### src/rtl/mips_mem_region_router.sv
// mips_mem_region_router
// Runtime-programmable N-region address decoder between the CPU load/store
// port and memory/MMIO slaves. Each accepted request is registered for one
// cycle and either forwarded with a one-hot region select and region-relative
// offset, or consumed and recorded as a fault (miss or store to read-only).
module mips_mem_region_router #(
  parameter int ADDR_W     = 32,
  parameter int N_REGIONS  = 4,
  parameter int TEXT_BYTES = 1024,
  parameter int DATA_BYTES = 1024,
  parameter int MMIO_BYTES = 256,
  parameter int CNT_W      = 8
) (
  input  logic                         clk,
  input  logic                         rst_n,
  input  logic                         cfg_we,
  input  logic [$clog2(N_REGIONS)-1:0] cfg_idx,
  input  logic [ADDR_W-1:0]            cfg_base,
  input  logic [ADDR_W-1:0]            cfg_limit,
  input  logic                         cfg_ro,
  input  logic                         in_valid,
  output logic                         in_ready,
  input  logic [ADDR_W-1:0]            in_addr,
  input  logic                         in_we,
  output logic                         out_valid,
  input  logic                         out_ready,
  output logic [N_REGIONS-1:0]         out_sel,
  output logic [ADDR_W-1:0]            out_offset,
  output logic                         out_we,
  output logic                         fault,
  output logic [ADDR_W-1:0]            fault_addr,
  output logic [CNT_W-1:0]             fault_cnt,
  input  logic                         fault_clr
);

  // Default MIPS memory map
  localparam logic [ADDR_W-1:0] TEXT_BASE   = ADDR_W'(32'h0040_0000);
  localparam logic [ADDR_W-1:0] TEXT_LIMIT  = TEXT_BASE + ADDR_W'(TEXT_BYTES - 1);
  localparam logic [ADDR_W-1:0] DATA_BASE   = ADDR_W'(32'h1001_0000);
  localparam logic [ADDR_W-1:0] DATA_LIMIT  = DATA_BASE + ADDR_W'(DATA_BYTES / 2 - 1);
  localparam logic [ADDR_W-1:0] STACK_LIMIT = ADDR_W'(32'h7fff_effc);
  localparam logic [ADDR_W-1:0] STACK_BASE  = STACK_LIMIT - ADDR_W'(DATA_BYTES / 2);
  localparam logic [ADDR_W-1:0] MMIO_BASE   = ADDR_W'(32'hffff_0000);
  localparam logic [ADDR_W-1:0] MMIO_LIMIT  = MMIO_BASE + ADDR_W'(MMIO_BYTES - 1);
  localparam logic [CNT_W-1:0]  CNT_MAX     = '1;

  logic [ADDR_W-1:0]    reg_base  [N_REGIONS];
  logic [ADDR_W-1:0]    reg_limit [N_REGIONS];
  logic                 reg_ro    [N_REGIONS];

  logic                 hit;
  logic                 hit_ro;
  logic [N_REGIONS-1:0] hit_sel;
  logic [ADDR_W-1:0]    hit_base;
  logic                 accept;
  logic                 blocked;
  logic                 fwd;
  logic                 flt;

  // Region table: defaults on reset, single-entry runtime writes
  always_ff @(posedge clk) begin
    if (!rst_n) begin
      for (int unsigned i = 0; i < N_REGIONS; i++) begin
        reg_base[i]  <= '1;
        reg_limit[i] <= '0;
        reg_ro[i]    <= 1'b0;
      end
      reg_base[0]  <= TEXT_BASE;
      reg_limit[0] <= TEXT_LIMIT;
      reg_ro[0]    <= 1'b1;
      reg_base[1]  <= DATA_BASE;
      reg_limit[1] <= DATA_LIMIT;
      reg_base[2]  <= STACK_BASE;
      reg_limit[2] <= STACK_LIMIT;
      reg_base[3]  <= MMIO_BASE;
      reg_limit[3] <= MMIO_LIMIT;
    end else if (cfg_we && (int'(cfg_idx) < N_REGIONS)) begin
      reg_base[cfg_idx]  <= cfg_base;
      reg_limit[cfg_idx] <= cfg_limit;
      reg_ro[cfg_idx]    <= cfg_ro;
    end
  end

  // Priority decode of in_addr against the current (pre-write) table; lowest index wins
  always_comb begin
    hit      = 1'b0;
    hit_ro   = 1'b0;
    hit_sel  = '0;
    hit_base = '0;
    for (int unsigned i = 0; i < N_REGIONS; i++) begin
      if (!hit && (reg_base[i] <= in_addr) && (in_addr <= reg_limit[i])) begin
        hit        = 1'b1;
        hit_ro     = reg_ro[i];
        hit_sel[i] = 1'b1;
        hit_base   = reg_base[i];
      end
    end
  end

  // Handshake and request classification
  always_comb begin
    in_ready = !out_valid || out_ready;
    accept   = in_valid && in_ready;
    blocked  = !hit || (in_we && hit_ro);
    fwd      = accept && !blocked;
    flt      = accept && blocked;
  end

  // Output register stage; fields only change when a new request is forwarded
  always_ff @(posedge clk) begin
    if (!rst_n) begin
      out_valid  <= 1'b0;
      out_sel    <= '0;
      out_offset <= '0;
      out_we     <= 1'b0;
    end else if (fwd) begin
      out_valid  <= 1'b1;
      out_sel    <= hit_sel;
      out_offset <= in_addr - hit_base;
      out_we     <= in_we;
    end else if (out_ready) begin
      out_valid  <= 1'b0;
    end
  end

  // Sticky fault state; a fault accepted together with fault_clr restarts the count at 1
  always_ff @(posedge clk) begin
    if (!rst_n) begin
      fault      <= 1'b0;
      fault_addr <= '0;
      fault_cnt  <= '0;
    end else if (flt) begin
      fault      <= 1'b1;
      fault_addr <= in_addr;
      if (fault_clr)
        fault_cnt <= CNT_W'(1);
      else if (fault_cnt != CNT_MAX)
        fault_cnt <= fault_cnt + CNT_W'(1);
    end else if (fault_clr) begin
      fault      <= 1'b0;
      fault_addr <= '0;
      fault_cnt  <= '0;
    end
  end

endmodule
### config.mk
export PLATFORM = asap7
export DESIGN_NAME = mips_mem_region_router
export DESIGN_NICKNAME = d
export VERILOG_FILES = /design/src/rtl/mips_mem_region_router.sv
export SDC_FILE = /design/constraint.sdc
export NUM_CORES = 1
export LEC_CHECK = 0
export ABC_CLOCK_PERIOD_IN_PS = 689
export BUFFER_PORTS_ARGS = -buffer_cell BUFx2_ASAP7_75t_R
export CAP_MARGIN = 10
export CORE_MARGIN = 3
export CORE_UTILIZATION = 55
export CORNER = BC
export DETAILED_ROUTE_END_ITERATION = 8
export PLACE_DENSITY = 0.88
export SLEW_MARGIN = 20
export SYNTH_ARGS = -nofsm -noshare
export SYNTH_HDL_FRONTEND = slang
export SYNTH_SLANG_ARGS = --single-unit
### constraint.sdc
# times in ps, capacitances in fF
create_clock -name clk -period 689 [get_ports clk]
set_input_delay 137.8 -clock clk [delete_from_list [all_inputs] [get_ports clk]]
set_output_delay 137.8 -clock clk [all_outputs]
set_load 5 [all_outputs]
==> flow_metrics.py <==
metrics = {
    "logic_synthesis": {
        "ys_seq_area_frac": 0.292,
        "syn-cell-area_um2": 339,
        "synthFlopType": "DFFHQNx1",
        "synth_compound_area_frac": 0.275,
        "avgSynthCellArea_um2": 0.124,
        "yosys.area_share.simple": 0.205,
        "synthCells": 2736,
        "synthArstFlopShare": 0,
        "ys_ff_latch": 339,
        "synthXorXnorAreaFrac": 0.102,
        "synth_nets": 2843,
        "yosysUniqueCellTypes": 50,
        "yosys_warnings": 1,
        "synth_adder_area_share": 0.0265,
        "synth_comb_area_leader": "compound AO/OA/AOI/OAI gates",
    },
    "route": {
        "avgRoutedWirePerCell_um": 2.85,
        "postRouteWirelength_mm": 8.54,
        "wl_m2_mm": 2.84,
        "dr_wl_m4_mm": 1.19,
        "drt_iter0_drc": 706,
        "drt_pass1_iterations": 5,
        "wl_m3_mm": 4.11,
        "via_per_inst": 8.70,
        "drc": 0,
        "via_count": 26056,
        "ant_nets": 0,
    },
    "clock_tree": {
        "numCtsBuffers": 19,
        "cts_setup_buffers": 0,
        "cts_root_buf": "BUFx8",
        "path_clk_slew_ps": 14,
        "cts-htree-levels": 1,
        "cts_num_sinks": 339,
        "clk_latency_ps": 71,
        "cts_tree": "built",
        "hold_buffers": 0,
        "ctsResizeCount": 0,
        "clock_path_buffers": 3,
    },
    "timing": {
        "max_freq_mhz": 1600,
        "worstMarginPinSlew_ps": 239,
        "rsz0062_at_grt": "no",
        "hold_slack_ps": 35.8,
        "setup_viol": 0,
        "finalSetupTns_ps": 0,
        "drv_slew": 0,
        "skew_ps": 8.48,
        "hold_viol_final": 0,
        "maxSlewHeadroom": 0.254,
        "finalCritPeriodShare": 0.905,
        "period_needed_ps": 624,
    },
    "floorplanning": {
        "die-width_um": 30.8,
        "core_area_um2": 609,
        "die_h_um": 30.8,
        "ios": 186,
        "start_util": 0.556,
        "rows": 91,
        "die_area_um2": 950,
    },
    "hold_path": {
        "min-delay-start": "out_offset[17]",
        "hp-class": "reg2reg",
    },
    "critical_path": {
        "critical_path.cell_chain": "BUFx2 -> XOR2x2 -> OA211x2 -> OA211x2 -> AO221x1 -> AO221x1 -> AO21x1 -> AOI21x1 -> BUFx3 -> AND2x2 -> OA222x2 -> FAx1 -> NAND2x1 -> OA221x2 -> OA31x2 -> OA21x2 -> OA31x2 -> OA211x2 -> AO21x1 -> XNOR2x2 -> OAI22x1",
        "crit_slowest_cell": "BUFx3",
        "crit_required_ps": 742,
        "arrival_ps": 677,
        "crit_type": "in2reg",
        "cp_common_cell": "OA211x2",
        "worstSetupStartpointType": "primary input",
        "slowest_delay_ps": 36,
        "crit_start": "in_addr[23]",
        "cp_max_fo": 16,
        "worstSetupEndpointType": "flip-flop",
        "regToRegStartpoint": "reg_base[0][15]",
    },
    "pwr": {
        "power_density_nw_per_um2": 5780,
        "finalPower_w": 0.00206,
        "vdd_drop_max_mv": 2.17,
        "p_leak_nw": 247,
    },
    "grt": {
        "gr-usage-all-layers": 0.102,
        "grt_max_degree": 143,
        "grt_pass1_vias": 23113,
        "grt_overflow": 0,
        "grt_pass1_wl_mm": 12.7,
    },
    "status": {
        "outcome": "finished clean",
    },
    "finish": {
        "fill_cells": 2828,
        "syn_to_final_growth_pct": 5.10,
        "drive_gt1_frac": 0.396,
        "diodes": 0,
        "layout.nets": 2910,
    },
    "place": {
        "gp_congestion": 0.612,
        "io_buffers": 185,
        "place_hpwl_mm": 6.49,
    },
    "job": {
        "max_cap_violations": 0,
    },
}
-- metrics by stage --
stage          cell area, um^2  utilization  worst slack [ps]  std cells
3_5_place_dp               348        0.572              5.66       2963
3_3_place_gp               348        0.572              13.3       2963
4_1_cts                    356        0.584              79.6       2995
6_report                   356        0.585              65.2       2996
2_1_floorplan              339            -              37.0       2736
5_1_grt                    356        0.585              59.2       2996
-- Yosys cell counts, types with 4 or more instances --
master | count | area share
INVx1 | 389 | 0.050
AO21x1 | 199 | 0.051
OR5x1 | 9 | 0.0031
OAI22x1 | 18 | 0.0077
DFFHQNx1 | 339 | 0.29
NAND3x1 | 6 | 0.0028
AO22x1 | 25 | 0.0097
AO221x1 | 41 | 0.018
AOI22x1 | 6 | 0.0026
AO211x2 | 26 | 0.018
OR3x1 | 35 | 0.0090
MAJx2 | 67 | 0.026
NOR3x1 | 4 | 0.0019
OA31x2 | 31 | 0.020
OR4x1 | 51 | 0.015
NOR2x1 | 41 | 0.011
XNOR2x2 | 86 | 0.041
OR2x2 | 56 | 0.014
AND4x1 | 27 | 0.0081
BUFx6f | 7 | 0.0030
OAI21x1 | 25 | 0.0086
OA222x2 | 7 | 0.0036
AND2x2 | 109 | 0.028
AOI21x1 | 26 | 0.0089
BUFx3 | 20 | 0.0052
OA211x2 | 103 | 0.035
BUFx2 | 181 | 0.039
AO32x1 | 33 | 0.011
XNOR2x1 | 4 | 0.0021
OA22x2 | 18 | 0.0077
NAND2x1 | 69 | 0.018
AOI211x1 | 7 | 0.0036
AND3x1 | 311 | 0.080
AND5x1 | 35 | 0.012
AO31x2 | 26 | 0.018
XOR2x2 | 125 | 0.059
OA21x2 | 155 | 0.047
-- state kept, by name, summed over array words and instances, names as in the netlist --
name / cells
reg_base: 128
reg_limit: 128
fault_addr: 32
out_offset: 32
fault_cnt: 8
out_sel: 4
reg_ro: 4
fault: 1
out_valid: 1
out_we: 1
-- cells by family after synthesis --
group           count (synthesis)
xor+xnor                      216
flops                         339
fa+ha+maj                      68
buf+inv                       600
compound gates                755
simple gates                  758
-- cell type report --
class | count | area (um^2) | share of cell area
clock buffers | 29 | 7.60 | 0.0213
clock inverters | 3 | 0.219 | 0.000614
inverters | 389 | 17.0 | 0.0478
multi-input cells | 1797 | 207 | 0.580
flip-flops and latches | 339 | 98.9 | 0.278
well taps | 182 | 5.31 | 0.0149
repair buffers | 257 | 20.6 | 0.0579
-- routing by layer --
layer  share of wire  global-route usage  vias to the layer above
M6           0.00012                   0                        0
M1                 -                   -                     9659
M4              0.14              0.0235                      224
M7                 0                   0                        -
M2              0.33               0.228                    13994
M3              0.48               0.208                     2177
M5             0.047              0.0312                        2
-- path summary, 6_finish.rpt --
| kind | endpoint | slack (ps) | cells after the start |
|---|---|---|---|
| min reg2reg | out_offset[17] | 36 | 1 |
| max reg2reg | out_offset[30] | 109 | 20 |
| min | out_offset[17] | 36 | 1 |
| max | out_offset[30] | 65 | 21 |
-- cells in the final DEF, fill, tap and decap left out, drive strengths merged, types with 51 or more instances in the layout --
cell | Yosys | routed
AND3 | 312 | 312
BUF | 211 | 286
OR4 | 51 | 51
AND2 | 109 | 109
INV | 389 | 392
OA21 | 155 | 155
AO21 | 201 | 201
NAND2 | 69 | 69
MAJ | 67 | 67
XNOR2 | 90 | 90
OR2 | 56 | 56
XOR2 | 126 | 126
OA211 | 103 | 103
DFFHQN | 339 | 339
-- critical path: cells and delay by family --
family | cells | cell delay [ps]
buf+inv | 2 | 67
compound gates | 14 | 334
simple gates | 2 | 39
xor+xnor | 2 | 54
fa+ha+maj | 1 | 29
-- report_power, final --
part           switching, W  leakage (nW)  total (W)  internal [W]
registers         0.0000339          51.1   0.000833      0.000799
clock network      0.000269          7.64   0.000581      0.000311
logic              0.000326           188   0.000645      0.000318
No activity file was read; power rests on OpenSTA's default activity.
